[src/rtl/por_seq_pkg.sv]
// Shared types and width helpers for the power-on reset sequencer.
package por_seq_pkg;

  typedef enum logic [1:0] {
    ST_HOLD,
    ST_DEBOUNCE,
    ST_WAIT,
    ST_DONE
  } por_state_e;

  function automatic int cnt_width(input int debounce_cycles, input int stage_delay);
    int m;
    m = (debounce_cycles > stage_delay) ? debounce_cycles : stage_delay;
    return $clog2(m + 1);
  endfunction

  function automatic int stage_width(input int num_domains);
    return $clog2(num_domains + 1);
  endfunction

endpackage

[src/rtl/por_sync.sv]
// Multi-flop synchroniser for the raw POR_N from the IO-ring POR cell.
module por_sync #(
  parameter int SYNC_STAGES = 2
) (
  input  logic clk_i,
  input  logic rst_i,
  input  logic por_n_i,
  output logic por_s_o
);

  logic [SYNC_STAGES-1:0] sync_q;

  always_ff @(posedge clk_i) begin
    if (rst_i) sync_q <= '0;
    else       sync_q <= {sync_q[SYNC_STAGES-2:0], por_n_i};
  end

  assign por_s_o = sync_q[SYNC_STAGES-1];

endmodule

[src/rtl/por_reset_sequencer.sv]
// Debounces the synchronised POR and releases domain resets in order 0..N-1.
//   state    | meaning
//   HOLD     | all domains in reset, waiting for POR high and no restart
//   DEBOUNCE | counting consecutive POR-high cycles
//   WAIT     | gap timer before releasing domain idx (held by SW_HOLD_I)
//   DONE     | every domain released
module por_reset_sequencer
  import por_seq_pkg::*;
#(
  parameter int NUM_DOMAINS     = 4,
  parameter int SYNC_STAGES     = 2,
  parameter int DEBOUNCE_CYCLES = 16,
  parameter int STAGE_DELAY     = 8
) (
  input  logic                                CLK_I,
  input  logic                                RST_I,
  input  logic                                POR_N_I,
  input  logic                                SW_RESET_I,
  input  logic [NUM_DOMAINS-1:0]              SW_HOLD_I,
  output logic [NUM_DOMAINS-1:0]              RST_N_O,
  output logic [stage_width(NUM_DOMAINS)-1:0] STAGE_O,
  output logic                                DONE_O
);

  localparam int CW  = cnt_width(DEBOUNCE_CYCLES, STAGE_DELAY);
  localparam int STW = stage_width(NUM_DOMAINS);
  localparam logic [CW-1:0]  DEB_TC   = CW'(DEBOUNCE_CYCLES - 1);
  localparam logic [CW-1:0]  STG_TC   = CW'(STAGE_DELAY - 1);
  localparam logic [STW-1:0] LAST_IDX = STW'(NUM_DOMAINS - 1);

  por_state_e             state_q, state_d;
  logic [CW-1:0]          cnt_q, cnt_d;
  logic [STW-1:0]         idx_q, idx_d;
  logic [NUM_DOMAINS-1:0] rst_n_q, rst_n_d;
  logic [STW-1:0]         stage_q, stage_d;
  logic                   done_q, done_d;
  logic                   por_s, abort, hold_cur, release_go;

  por_sync #(.SYNC_STAGES(SYNC_STAGES)) u_sync (
    .clk_i  (CLK_I),
    .rst_i  (RST_I),
    .por_n_i(POR_N_I),
    .por_s_o(por_s)
  );

  assign abort = !por_s || SW_RESET_I;

  always_comb begin
    hold_cur = 1'b0;
    for (int i = 0; i < NUM_DOMAINS; i++)
      if (idx_q == STW'(i)) hold_cur = SW_HOLD_I[i];
  end

  always_ff @(posedge CLK_I) begin
    if (RST_I) begin
      state_q <= ST_HOLD;
      cnt_q   <= '0;
      idx_q   <= '0;
      rst_n_q <= '0;
      stage_q <= '0;
      done_q  <= 1'b0;
    end else begin
      state_q <= state_d;
      cnt_q   <= cnt_d;
      idx_q   <= idx_d;
      rst_n_q <= rst_n_d;
      stage_q <= stage_d;
      done_q  <= done_d;
    end
  end

  always_comb begin
    state_d    = state_q;
    cnt_d      = cnt_q;
    idx_d      = idx_q;
    release_go = 1'b0;
    if (abort) begin
      state_d = ST_HOLD;
      cnt_d   = '0;
      idx_d   = '0;
    end else begin
      case (state_q)
        ST_HOLD: begin
          state_d = ST_DEBOUNCE;
          cnt_d   = '0;
        end
        ST_DEBOUNCE: begin
          if (cnt_q == DEB_TC) begin
            state_d = ST_WAIT;
            cnt_d   = '0;
            idx_d   = '0;
          end else begin
            cnt_d = cnt_q + 1'b1;
          end
        end
        ST_WAIT: begin
          // Timer parks at terminal count while the current domain is held.
          if (cnt_q != STG_TC) begin
            cnt_d = cnt_q + 1'b1;
          end else if (!hold_cur) begin
            release_go = 1'b1;
            cnt_d      = '0;
            if (idx_q == LAST_IDX) state_d = ST_DONE;
            else                   idx_d   = idx_q + 1'b1;
          end
        end
        ST_DONE: ;
        default: state_d = ST_HOLD;
      endcase
    end
  end

  always_comb begin
    rst_n_d = rst_n_q;
    stage_d = stage_q;
    done_d  = done_q;
    if (abort) begin
      rst_n_d = '0;
      stage_d = '0;
      done_d  = 1'b0;
    end else if (release_go) begin
      for (int i = 0; i < NUM_DOMAINS; i++)
        if (idx_q == STW'(i)) rst_n_d[i] = 1'b1;
      stage_d = idx_q + 1'b1;
      done_d  = (idx_q == LAST_IDX);
    end
  end

  assign RST_N_O = rst_n_q;
  assign STAGE_O = stage_q;
  assign DONE_O  = done_q;

endmodule

[config.mk]
export PLATFORM = ihp-sg13g2
export DESIGN_NAME = por_reset_sequencer
export DESIGN_NICKNAME = d
export VERILOG_FILES = /design/src/rtl/por_seq_pkg.sv /design/src/rtl/por_sync.sv /design/src/rtl/por_reset_sequencer.sv
export SDC_FILE = /design/constraint.sdc
export NUM_CORES = 1
export LEC_CHECK = 0
export BUFFER_PORTS_ARGS = -buffer_cell sg13g2_buf_1
export CAP_MARGIN = 10
export CORE_UTILIZATION = 42
export CTS_CLUSTER_SIZE = 4
export DETAILED_ROUTE_END_ITERATION = 6
export SLEW_MARGIN = 40
export SYNTH_ARGS = -nofsm -noshare
export SYNTH_HDL_FRONTEND = slang
export SYNTH_SLANG_ARGS = --single-unit
[constraint.sdc]
create_clock -name CLK_I -period 1.3 [get_ports CLK_I]
set_clock_uncertainty 0.05 [all_clocks]
set_input_delay 0.065 -clock CLK_I [delete_from_list [all_inputs] [get_ports CLK_I]]
set_output_delay 0.065 -clock CLK_I [all_outputs]
set_load 0.03 [all_outputs]
==> results.rst, run 1 <==
.. list-table::
   :header-rows: 1

   * - Metric
     - Value
   * - Result of the run
     - finished, final reports clean
   * - Die Outline Area
     - roughly 11000 um^2
   * - Xor and xnor fraction of the mapped netlist area
     - 0.0142
   * - Initial core utilization
     - 0.435
   * - Clock Sinks
     - 20
   * - Die width
     - 105 um
   * - Fraction of the yosys area taken by sequential cells
     - 0.479
   * - Setup violation total in the final timing report
     - 0
   * - Max-fanout violation count
     - 0
   * - Global-route total usage across every layer
     - 0.0471
   * - Worst-Margin Slew
     - 0.236 ns
   * - Kind of end point of the critical path
     - flop
   * - Maximum capacitance violations
     - 0
   * - Grt total ovfl
     - 0
   * - Arrival time reported for the critical path endpoint
     - roughly 1.3 ns
   * - Leak Pwr
     - 0.152 uW
   * - CTS resizes
     - 0
   * - Crit path from
     - idx_q[1]
   * - Antenna violations before repair
     - 0
   * - Launch instance of the worst register-to-register path
     - idx_q[1]
   * - N_diodes
     - 0
   * - Detail-routed via count per cell
     - 5.81
   * - Synth Warn #
     - 1
   * - R2r setup slk
     - around 0.080 ns
   * - Floorplan row count
     - 18
   * - Routability-driven placement congestion ratio
     - slightly below 0.5
   * - Final count of pins violating max slew
     - 0
   * - Achievable frequency
     - roughly 820 MHz
   * - Cts bufs inserted
     - 5
   * - Worst hold-check path type
     - in -> reg
   * - Cell count after synthesis
     - 130
   * - Area of the mapped netlist
     - ~2000 um^2
   * - WL final
     - 3400 um
   * - Final net count
     - 187
   * - Area fraction in and, or, nand and nor cells after synthesis
     - 0.272
   * - Setup_tns
     - 0 ns
   * - CTS tree
     - built
   * - Hold Violations, Final
     - 0
   * - Post-layout minimum cycle time
     - roughly 1.2 ns
   * - Iteration-0 DRC count of the detailed router
     - 52
   * - Hpwl dp
     - ~2700 um
   * - Number of synthesized register bits
     - 20
   * - Post-synthesis average cell area
     - approximately 16 um^2
   * - Unrepaired setup endpoints after global routing
     - no
   * - Number of iterations in the first detailed-routing pass
     - 4
   * - Vias in the first global route
     - roughly 1000
   * - Boundary Pins
     - 16
   * - Remaining max-slew budget at the tightest pin
     - 0.906
   * - Clock Path Buffers
     - 2
   * - Port Buf Inserts
     - 15
   * - Number of well taps
     - 0
   * - Height of the chip
     - between 100 and 150 um
   * - Critical Path Source Type
     - flop
   * - DRC violations left
     - 0
   * - Ratio of total power to cell area
     - ~450 nW/um^2
   * - Critical path class
     - reg -> reg
   * - Clock root buffer master
     - sg13g2_buf_2
   * - Fraction of layout cells with a size suffix above 1
     - 0.0621
   * - Final critical-path share of the clock period
     - 0.938
   * - Area of the core
     - about 4700 um^2
   * - CTS clock-pin slew for the worst setup and hold paths
     - 0.06 ns
   * - Largest fanout of any net on the critical path
     - 7
   * - Synth-to-Final Area Change
     - 16.8%
   * - WL per Instance
     - roughly 19 um
   * - Depth of the CTS H-tree
     - 2
   * - Start point of the worst hold path
     - SW_HOLD_I[3]
   * - First-pass GRT wire length
     - 5710 um
   * - Area fraction in compound gates after synthesis
     - 0.156
   * - Max VDD drop
     - approximately 16000 uV
   * - ANT nets after route
     - 0
   * - Required @ worst endpoint
     - about 1.3 ns
   * - Maximum number of pins on one net before global-route repair
     - 9
   * - Multiplexer share of the synthesized area
     - 0.0266
   * - Dominant combinational cell family by area after synthesis
     - simple AND/OR/NAND/NOR gates
   * - Clk Latency, worst-skew pair
     - roughly 0.2 ns
   * - Number of distinct library cells after synthesis
     - 29
   * - Leading register cell type out of synthesis
     - sg13g2_dfrbpq_1
   * - Via Count
     - about 1000
   * - Design Power
     - ~1100 uW
[where the power goes]
group	switching (uW)	internal [uW]	total (uW)
clock	129	76.5	205
combinational	18.0	15.0	33.1
sequential	0.561	830	830
total	147	921	1070
[worst paths after layout]
path	cells after the start	end
max reg2reg	6	STAGE_O[2]
min	3	state_q[0]
min reg2reg	1	u_sync.sync_q[1]
max	6	STAGE_O[2]
[flip-flops by register name, indices dropped and copies added, names as in the netlist]
signal,flops
cnt_q,5
RST_N_O,4
STAGE_O,3
idx_q,3
state_q,2
u_sync.sync_q,2
DONE_O,1
[Yosys cell counts (2+ instances only)]
cell type        instances  area [um^2]
sg13g2_nor2_1           10         72.6
sg13g2_nand3_1           3         27.2
sg13g2_dfrbpq_1         20          980
sg13g2_nand2_1          14          102
sg13g2_buf_1             5         36.3
sg13g2_nand2b_1          3         27.2
sg13g2_nand4_1           3         32.7
sg13g2_o21ai_1          15          136
sg13g2_or4_1             3         43.5
sg13g2_a21oi_1          13          118
sg13g2_nor3_1            8         72.6
sg13g2_mux2_1            3         54.4
sg13g2_nor2b_1           4         36.3
sg13g2_inv_1             3         16.3
sg13g2_and2_1            6         54.4
sg13g2_a21o_1            2         25.4
sg13g2_nor4_1            3         32.7
[final cells by class]
cell class | count | area (um^2)
Tie cell | 20 | 145
Multi-Input combinational cell | 100 | 960
Sequential cell | 20 | 980
Timing Repair Buffer | 29 | 241
Fill cell | 283 | 2320
Clock buffer | 5 | 45.4
Inverter | 3 | 16.3
[layer usage]
layer | track usage | wire length (um) | vias to the layer above
Metal5 | 0 | 20 | -
Metal4 | 0 | 58 | 2
Metal3 | 0.0805 | 1610 | 17
Metal2 | 0.112 | 1700 | 464
Metal1 | - | - | 546
[per-stage QoR]
stage	hold slack [ns]	cell area, um^2	utilization	worst slack [ns]	std cells
2_1_floorplan	0.0678	2180	-	0.137	149
3_3_place_gp	0.168	2280	0.486	0.134	168
3_5_place_dp	0.167	2280	0.486	0.0474	168
4_1_cts	0.127	2380	0.506	0.0199	176
5_1_grt	0.115	2390	0.508	0.00455	177
6_report	0.123	2390	0.508	0.0801	177
[timing repair]
item | 4_1_cts | 5_1_grt
setup buffers | 0 | 1
setup endpoints to repair | 0 | 10
hold endpoints to repair | 2 | 0
hold buffers | 3 | 0
[cell usage in the layout (no fill, tap or decap)]
master                synthesis  final
sg13g2_a21oi_1               13     13
sg13g2_nor2b_1                4      4
sg13g2_nand2b_1               3      3
sg13g2_nor2b_2                1      1
sg13g2_xor2_1                 1      1
sg13g2_dfrbpq_1              20     20
sg13g2_inv_1                  3      3
sg13g2_tiehi                  1     20
sg13g2_or2_2                  1      1
sg13g2_and2_1                 6      6
sg13g2_a22oi_1                1      1
sg13g2_o21ai_1               15     15
sg13g2_or3_1                  1      1
sg13g2_nand4_1                3      3
sg13g2_a221oi_1               1      1
sg13g2_dlygate4sd3_1          0      3
sg13g2_nand2_1               14     14
sg13g2_a21o_1                 2      2
sg13g2_nand2_2                1      1
sg13g2_nand3_1                3      3
sg13g2_buf_2                  0      7
sg13g2_nor4_1                 3      3
sg13g2_or4_1                  3      3
sg13g2_mux2_1                 3      3
sg13g2_or2_1                  1      1
sg13g2_xnor2_1                1      1
sg13g2_nor2_1                10     10
sg13g2_a21oi_2                1      1
sg13g2_nor3_1                 8      8
sg13g2_buf_1                  5     24
[kinds of logic after synthesis]
family,count (synthesis)
AND/OR/NAND/NOR,62
multiplexers,3
other,1
AO/OA/AOI/OAI,33
flip-flops,20
XOR/XNOR,2
buffers and inverters,9
[worst max-delay path: stages, from the launching register on]
cell and delay [ns]:
sg13g2_dfrbpq_1 0.24, sg13g2_buf_2 0.14, sg13g2_nand2_1 0.08, sg13g2_nor2_1 0.17, sg13g2_a21oi_1 0.14, sg13g2_nand2_2 0.10, sg13g2_mux2_1 0.18
Note: power is estimated with default switching activity, not from simulation.
==> inputs of run 2 (changes only) <==
==> constraint.sdc (replaced) <==
create_clock -name CLK_I -period 1.1 [get_ports CLK_I]
set_clock_uncertainty 0.05 [all_clocks]
set_input_delay 0.055 -clock CLK_I [delete_from_list [all_inputs] [get_ports CLK_I]]
set_output_delay 0.055 -clock CLK_I [all_outputs]
set_load 0.03 [all_outputs]
==> run 2 against run 1 <==
Net effect:
- wire length is 12% higher
- critical path depth stayed put
- first-iteration DRC count up 46%
- combinational power increased by 24%
- sequential cell count stayed put
- worst setup slack worse by 0.065 ns
- total power rose by 21%
- die area unchanged
- final area is 13% higher
- sequential share of layout area down 4.2 points
- via count is 5.2% higher
- critical path type unchanged
- critical endpoint is now DONE_O
- largest power group unchanged
==> results.rst, run 2 (synthesis results as in run 1) <==
.. list-table::
   :header-rows: 1

   * - Metric
     - Value
   * - Result of the run
     - finished, final reports clean (unchanged)
   * - Required @ worst endpoint
     - 1.11 ns (was 1.33 ns)
   * - Kind of end point of the critical path
     - flop (unchanged)
   * - Maximum number of pins on one net before global-route repair
     - 9 (unchanged)
   * - Most common library cell in the layout ignoring fill and taps
     - sg13g2_buf_1 (unchanged)
   * - Setup violation total in the final timing report
     - 0 (unchanged)
   * - Antenna violations before repair
     - 0 (unchanged)
   * - Worst hold-check path type
     - in -> reg (unchanged)
   * - Clock Sinks
     - 20 (unchanged)
   * - Most flop-heavy register
     - cnt_q (unchanged)
   * - Maximum capacitance violations
     - 0 (unchanged)
   * - Setup_tns
     - 0 ns (unchanged)
   * - Clock root buffer master
     - sg13g2_buf_2 (unchanged)
   * - Launch instance of the worst register-to-register path
     - idx_q[1] (unchanged)
   * - Hold Violations, Final
     - 0 (unchanged)
   * - Floorplan row count
     - 18 (unchanged)
   * - Global-route total usage across every layer
     - 0.0493 (was 0.0471)
   * - Depth of the CTS H-tree
     - 2 (unchanged)
   * - Setup slack after layout
     - 0.0148 ns (was 0.0801 ns)
   * - Final Hold Slack
     - 0.153 ns (was 0.123 ns)
   * - Area of the core
     - 4700 um^2 (unchanged)
   * - Initial core utilization
     - 0.435 (unchanged)
   * - Final net count
     - 214 (was 187)
   * - Port Buf Inserts
     - 15 (unchanged)
   * - CTS tree
     - built (unchanged)
   * - WL final
     - 3790 um (was 3400 um)
   * - Critical path class
     - reg -> reg (unchanged)
   * - Leak Pwr
     - 0.136 uW (was 0.152 uW)
   * - Pre-CTS setup slack
     - -0.0192 ns (was 0.0474 ns)
   * - Top library cells by usage in the layout, fill and taps aside
     - sg13g2_buf_1, sg13g2_tiehi, sg13g2_o21ai_1 (was sg13g2_buf_1, sg13g2_dfrbpq_1, sg13g2_tiehi)
   * - Die width
     - 105 um (unchanged)
   * - ANT nets after route
     - 0 (unchanged)
   * - Grt total ovfl
     - 0 (unchanged)
   * - Die Outline Area
     - 11000 um^2 (unchanged)
   * - Remaining max-slew budget at the tightest pin
     - 0.933 (was 0.906)
   * - Post-placement cell count
     - 185 (was 168)
   * - Height of the chip
     - 105 um (unchanged)
   * - Ratio of total power to cell area
     - 482 nW/um^2 (was 448 nW/um^2)
   * - Final count of pins violating max slew
     - 0 (unchanged)
   * - Start point of the worst hold path
     - SW_HOLD_I[3] (unchanged)
   * - Post-Layout Cell Count
     - 207 (was 177)
   * - Iteration-0 DRC count of the detailed router
     - 76 (was 52)
   * - Hpwl dp
     - 2780 um (was 2740 um)
   * - Critical Path Source Type
     - flop (unchanged)
   * - Worst-Margin Slew
     - 0.167 ns (was 0.236 ns)
   * - Cts bufs inserted
     - 5 (unchanged)
   * - Hold Path Stages
     - 3 (unchanged)
   * - Flip-flop count of the largest register after layout
     - 5 (unchanged)
   * - Number of well taps
     - 0 (unchanged)
   * - Combined area of the multi-input logic cells
     - 1010 um^2 (was 960 um^2)
   * - Design Power
     - 1300 uW (was 1070 uW)
   * - Synth-to-Final Area Change
     - 31.5% (was 16.8%)
   * - End point of the worst hold path
     - state_q[0] (unchanged)
   * - Arrival time reported for the critical path endpoint
     - 1.09 ns (was 1.25 ns)
   * - Boundary Pins
     - 16 (unchanged)
   * - FF-to-FF path depth
     - 6 (unchanged)
   * - Post-layout minimum cycle time
     - 1.09 ns (was 1.22 ns)
   * - R2r setup slk
     - 0.01 ns (was 0.08 ns)
   * - N_diodes
     - 0 (unchanged)
   * - Largest fanout of any net on the critical path
     - 4 (was 7)
   * - Routability-driven placement congestion ratio
     - 0.488 (was 0.486)
   * - Max-fanout violation count
     - 0 (unchanged)
   * - CTS clock-pin slew for the worst setup and hold paths
     - 0.07 ns (was 0.06 ns)
   * - Number of iterations in the first detailed-routing pass
     - 4 (unchanged)
   * - Final critical-path share of the clock period
     - 0.987 (was 0.938)
   * - Clk Latency, worst-skew pair
     - 0.19 ns (was 0.20 ns)
   * - Filler instances
     - 271 (was 283)
   * - DRC violations left
     - 0 (unchanged)
   * - Max VDD drop
     - 6070 uV (was 16000 uV)
   * - WL per Instance
     - 18.3 um (was 19.2 um)
   * - Achievable frequency
     - 921 MHz (was 820 MHz)
   * - Clock Path Buffers
     - 2 (unchanged)
   * - Detail-routed via count per cell
     - 5.23 (was 5.81)
   * - Sequential cell area
     - 991 um^2 (was 980 um^2)
   * - First-pass GRT wire length
     - 5950 um (was 5710 um)
   * - Unrepaired setup endpoints after global routing
     - yes (was no)
   * - Vias in the first global route
     - 1057 (was 1046)
   * - Via Count
     - 1083 (was 1029)
   * - Worst R2R End
     - DONE_O (was STAGE_O[2])
   * - Fraction of layout cells with a size suffix above 1
     - 0.169 (was 0.0621)
[run 2: cell types whose count changed in the layout (fill, tap and decap cells not counted), moves of 3 or more]
cell and delta:
sg13g2_dfrbpq_2 +6, sg13g2_buf_2 +7, sg13g2_buf_1 +22, sg13g2_nor3_2 +3, sg13g2_dfrbpq_1 -6, sg13g2_nor3_1 -3
sg13g2_nor2_1 -3, sg13g2_nor2_2 +3
[run 2: report_power, final]
part / switching, uW / total, uW / internal (uW)
sequential: 0.657 / 981 / 981
combinational: 22.5 / 41.1 / 18.5
clock: 153 / 274 / 121
total: 176 / 1300 / 1120
[run 2: what timing repair did]
| action | CTS | global route |
|---|---|---|
| endpoints found under the hold margin | 2 | 0 |
| endpoints found under the setup margin | 5 | 16 |
| hold buffers | 3 | 0 |
| pin swaps | 1 | 19 |
| gates resized for setup | 3 | 21 |
| setup buffers | 3 | 8 |
[run 2: critical path, cell delays in order, from the launching register on]
cell             delay [ns]
sg13g2_dfrbpq_2        0.21
sg13g2_mux2_1          0.17
sg13g2_mux2_2          0.16
sg13g2_a21oi_2         0.09
sg13g2_nand2_2         0.09
sg13g2_buf_1           0.10
sg13g2_o21ai_1         0.09
[run 2: metrics by stage]
step	utilization	instance area (um^2)
floorplan	-	2180
global placement	0.513	2410
detailed placement	0.513	2410
CTS	0.543	2550
global route	0.572	2690
finish	0.572	2690
[run 2: area by class of cell]
| cell class | count | area share |
|---|---|---|
| multi-input combinational | 100 | 0.377 |
| clock buffer | 8 | 0.0250 |
| tie | 20 | 0.0540 |
| inverter | 3 | 0.00607 |
| sequential | 20 | 0.368 |
| timing repair buffer | 56 | 0.170 |
[run 2: how the worst max path moves through the flow]
stage,from,to,slack (ns)
final,idx_q[1],DONE_O,0.01
after global routing,state_q[1],idx_q[0],-0.08
after CTS,idx_q[1],RST_N_O[2],0.003
after detailed placement,idx_q[1],RST_N_O[2],-0.02
after global placement,idx_q[1],RST_N_O[2],0.02
after floorplan,state_q[1],STAGE_O[2],-0.01
[run 2: metal layers]
metal / vias to the layer above / wire [um] / global-route usage
Metal1: 602 / - / -
Metal5: - / 0 / 0
Metal4: 0 / 190 / 0
Metal2: 450 / 2010 / 0.121
Metal3: 31 / 1590 / 0.0808
==> inputs of run 3 (changes only) <==
--- a/config.mk
+++ b/config.mk
@@ -13,4 +13,5 @@
 export SLEW_MARGIN = 40
 export SYNTH_ARGS = -nofsm -noshare
 export SYNTH_HDL_FRONTEND = slang
+export SYNTH_HIERARCHICAL = 1
 export SYNTH_SLANG_ARGS = --single-unit
==> run 3 against run 2 <==
Net effect:
- global-route usage about the same
- critical path depth down 1
- hold slack lost 0.14 ns
- wire length is 6.9% lower
- sequential share of layout area increased by 2.1 points
- combinational power is 9.7% lower
- non-clock buffer count shrank 20
- critical path type unchanged
- critical endpoint unchanged
- largest power group unchanged
==> results.rst, run 3 <==
.. list-table::
   :header-rows: 1

   * - Metric
     - Value
   * - Result of the run
     - finished, final reports clean (unchanged)
   * - Leak Pwr
     - 0.148 uW (was 0.136 uW)
   * - Top cells by area, synth
     - sg13g2_dfrbpq_1, sg13g2_nand2_1, sg13g2_nor2_1 (was sg13g2_dfrbpq_1, sg13g2_o21ai_1, sg13g2_a21oi_1)
   * - Clock Path Buffers
     - 2 (unchanged)
   * - Final count of pins violating max slew
     - 0 (unchanged)
   * - Fraction of the yosys area taken by sequential cells
     - 0.460 (was 0.479)
   * - Setup violation total in the final timing report
     - 0 (unchanged)
   * - Fraction of layout cells with a size suffix above 1
     - 0.0699 (was 0.169)
   * - Antenna violations before repair
     - 0 (unchanged)
   * - Pre-CTS setup slack
     - 0.00941 ns (was -0.0192 ns)
   * - Number of synthesized register bits
     - 20 (unchanged)
   * - Cells along the critical path
     - mux2_1 -> a22oi_1 -> nand4_1 -> buf_4 -> mux2_1 (was mux2_1 -> mux2_2 -> a21oi_2 -> nand2_2 -> buf_1 -> o21ai_1)
   * - Post-route cell area
     - 2530 um^2 (was 2690 um^2)
   * - Worst hold-check path type
     - in -> reg (unchanged)
   * - Final net count
     - 193 (was 214)
   * - Post-synthesis average cell area
     - 16.2 um^2 (was 15.7 um^2)
   * - Most common library cell in the layout ignoring fill and taps
     - sg13g2_buf_1 (unchanged)
   * - N_diodes
     - 0 (unchanged)
   * - Maximum number of pins on one net before global-route repair
     - 9 (unchanged)
   * - Final Hold Slack
     - 0.0108 ns (was 0.153 ns)
   * - Flip-flop count of the largest register after layout
     - 5 (unchanged)
   * - First-pass GRT wire length
     - 5800 um (was 5950 um)
   * - Critical path class
     - reg -> reg (unchanged)
   * - Required @ worst endpoint
     - 1.12 ns (was 1.11 ns)
   * - Commonest cells post-synth
     - sg13g2_dfrbpq_1, sg13g2_nand2_1, sg13g2_nor2_1 (was sg13g2_dfrbpq_1, sg13g2_o21ai_1, sg13g2_nand2_1)
   * - Top library cells by usage in the layout, fill and taps aside
     - sg13g2_buf_1, sg13g2_tiehi, sg13g2_dfrbpq_1 (was sg13g2_buf_1, sg13g2_tiehi, sg13g2_o21ai_1)
   * - Arrival time reported for the critical path endpoint
     - 1.07 ns (was 1.09 ns)
   * - FF-to-FF path depth
     - 5 (was 6)
   * - Area of the core
     - 4800 um^2 (was 4700 um^2)
   * - Routability-driven placement congestion ratio
     - 0.492 (was 0.488)
   * - Largest fanout of any net on the critical path
     - 8 (was 4)
   * - Unrepaired setup endpoints after global routing
     - yes (unchanged)
   * - Port Buf Inserts
     - 15 (unchanged)
   * - Kind of end point of the critical path
     - flop (unchanged)
   * - Biggest area consumer among synthesized cells
     - sg13g2_dfrbpq_1 (unchanged)
   * - Most flop-heavy register
     - cnt_q (unchanged)
   * - R2r setup slk
     - 0.05 ns (was 0.01 ns)
   * - Grt total ovfl
     - 0 (unchanged)
   * - Via Count
     - 1005 (was 1083)
   * - Ratio of total power to cell area
     - 549 nW/um^2 (was 482 nW/um^2)
   * - Clock root buffer master
     - sg13g2_buf_4 (was sg13g2_buf_2)
   * - Critical Path Source Type
     - flop (unchanged)
   * - Leading register cell type out of synthesis
     - sg13g2_dfrbpq_1 (unchanged)
   * - Final critical-path share of the clock period
     - 0.953 (was 0.987)
   * - Clock Sinks
     - 20 (unchanged)
   * - Number of well taps
     - 0 (unchanged)
   * - Max VDD drop
     - 2530 uV (was 6070 uV)
   * - Hold Path Stages
     - 2 (was 3)
   * - Die width
     - 106 um (was 105 um)
   * - Critical path's largest stage delay
     - 0.21 ns (about the same)
   * - Worst R2R End
     - DONE_O (unchanged)
   * - Most frequently used cell type in the post-synthesis netlist
     - sg13g2_dfrbpq_1 (unchanged)
   * - Synth Warn #
     - 4 (was 1)
   * - Start point of the worst hold path
     - RST_I (was SW_HOLD_I[3])
   * - Remaining max-slew budget at the tightest pin
     - 0.912 (was 0.933)
   * - Design Power
     - 1390 uW (was 1300 uW)
   * - Vias in the first global route
     - 1039 (was 1057)
   * - Initial core utilization
     - 0.443 (was 0.435)
   * - Synth-to-Final Area Change
     - 19.0% (was 31.5%)
   * - Max-fanout violation count
     - 0 (unchanged)
   * - Fraction of synthesized cell area taken by the top area cell type
     - 0.460 (was 0.479)
   * - Hold Violations, Final
     - 0 (unchanged)
   * - Setup slack after layout
     - 0.0516 ns (was 0.0148 ns)
   * - Boundary Pins
     - 16 (unchanged)
   * - Die Outline Area
     - 11300 um^2 (was 11000 um^2)
   * - Cell count after synthesis
     - 131 (was 130)
   * - CTS clock-pin slew for the worst setup and hold paths
     - 0.04 ns (was 0.07 ns)
   * - Height of the chip
     - 106 um (was 105 um)
   * - Launch instance of the worst register-to-register path
     - idx_q[1] (unchanged)
   * - Detail-routed via count per cell
     - 5.40 (was 5.23)
   * - Area of placed instances
     - 2390 um^2 (was 2410 um^2)
   * - Global-route total usage across every layer
     - 0.0489 (was 0.0493)
   * - CTS tree
     - built (unchanged)
   * - Floorplan row count
     - 18 (unchanged)
   * - Slowest CP cell
     - sg13g2_dfrbpq_2 (unchanged)
   * - Maximum capacitance violations
     - 0 (unchanged)
   * - DRC violations left
     - 0 (unchanged)
   * - Number of distinct library cells after synthesis
     - 32 (was 29)
   * - Achievable frequency
     - 954 MHz (was 921 MHz)
   * - Worst-Margin Slew
     - 0.222 ns (was 0.167 ns)
   * - Area of the mapped netlist
     - 2130 um^2 (was 2040 um^2)
   * - Cts bufs inserted
     - 5 (unchanged)
   * - Crit path from
     - idx_q[1] (unchanged)
   * - Depth of the CTS H-tree
     - 2 (unchanged)
   * - WL per Instance
     - 19.0 um (was 18.3 um)
   * - Hpwl dp
     - 2830 um (was 2780 um)
   * - Clk Latency, worst-skew pair
     - 0.19 ns (about the same)
   * - Iteration-0 DRC count of the detailed router
     - 43 (was 76)
   * - Post-layout minimum cycle time
     - 1.05 ns (was 1.09 ns)
   * - WL final
     - 3530 um (was 3790 um)
   * - Library cell appearing most often on the critical path
     - sg13g2_mux2_1
   * - Number of iterations in the first detailed-routing pass
     - 4 (unchanged)
   * - ANT nets after route
     - 0 (unchanged)
   * - End point of the worst hold path
     - u_sync/sync_q[1] (was state_q[0])
==> run 3: cell types whose count changed after synthesis, sizes merged, moves of 3 or more <==
cell / delta
nor2: +4
o21ai: -7
a21oi: -9
nor3: -3
inv: +3
and4: +3
==> run 3: how the worst max path moves through the flow <==
stage | end | slack, ns | depth (start not counted)
final | DONE_O | 0.05 | 5
after global routing | state_q[0] | -0.002 | 6
after CTS | DONE_O | 0.01 | 5
after detailed placement | cnt_q[2] | 0.009 | 4
after global placement | DONE_O | 0.04 | 5
after floorplan | DONE_O | -0.004 | 6
==> run 3: critical path, delay by kind of cell (launching register included) <==
kind            cells  cell delay (ns)
mux                 2             0.31
flops               1             0.21
simple gates        1             0.13
buf+inv             1             0.13
compound gates      1             0.11
==> run 3: per-stage QoR <==
step | TNS [ns] | instances | util
floorplan | -0.0177 | 149 | -
global route | -0.00233 | 186 | 0.528
global placement | 0 | 175 | 0.497
finish | 0 | 186 | 0.528
CTS | 0 | 185 | 0.524
detailed placement | 0 | 175 | 0.497
==> run 3: logic make-up after synthesis <==
group / synth area share
buffers and inverters: 0.0699
xor gates and xnor gates: 0.0136
and+or+nand+nor: 0.291
muxes: 0.0605
other: 0.00682
DFF: 0.460
AOI/OAI and AO/OA: 0.0980
==> run 3: repair_timing <==
item,CTS,global route
hold buffers,2,0
pin swaps,0,3
setup buffers,0,1
resized for setup,1,5
setup endpoints to repair,1,9
endpoints found under the hold margin,1,0
==> run 3: final cells by class <==
class | instances | area [um^2]
fillers | 290 | 2270
flip-flops and latches | 20 | 985
multi-input cells | 96 | 985
repair buffers | 36 | 290
tie cells | 20 | 145
clock buffers | 8 | 94.3
inverters | 6 | 32.7
==> run 3: where the power goes <==
| group | internal, uW | total (uW) | switching (uW) |
|---|---|---|---|
| registers | 986 | 987 | 0.864 |
| logic | 16.2 | 37.1 | 20.9 |
| clock network | 198 | 367 | 169 |
| total | 1200 | 1390 | 191 |
==> run 3: routing by layer <==
metal   wire length [um]  part of all wire  GRT usage
Metal5                 0                 0          0
Metal4                34            0.0096          0
Metal3              1680              0.48     0.0814
Metal2              1810              0.51      0.119
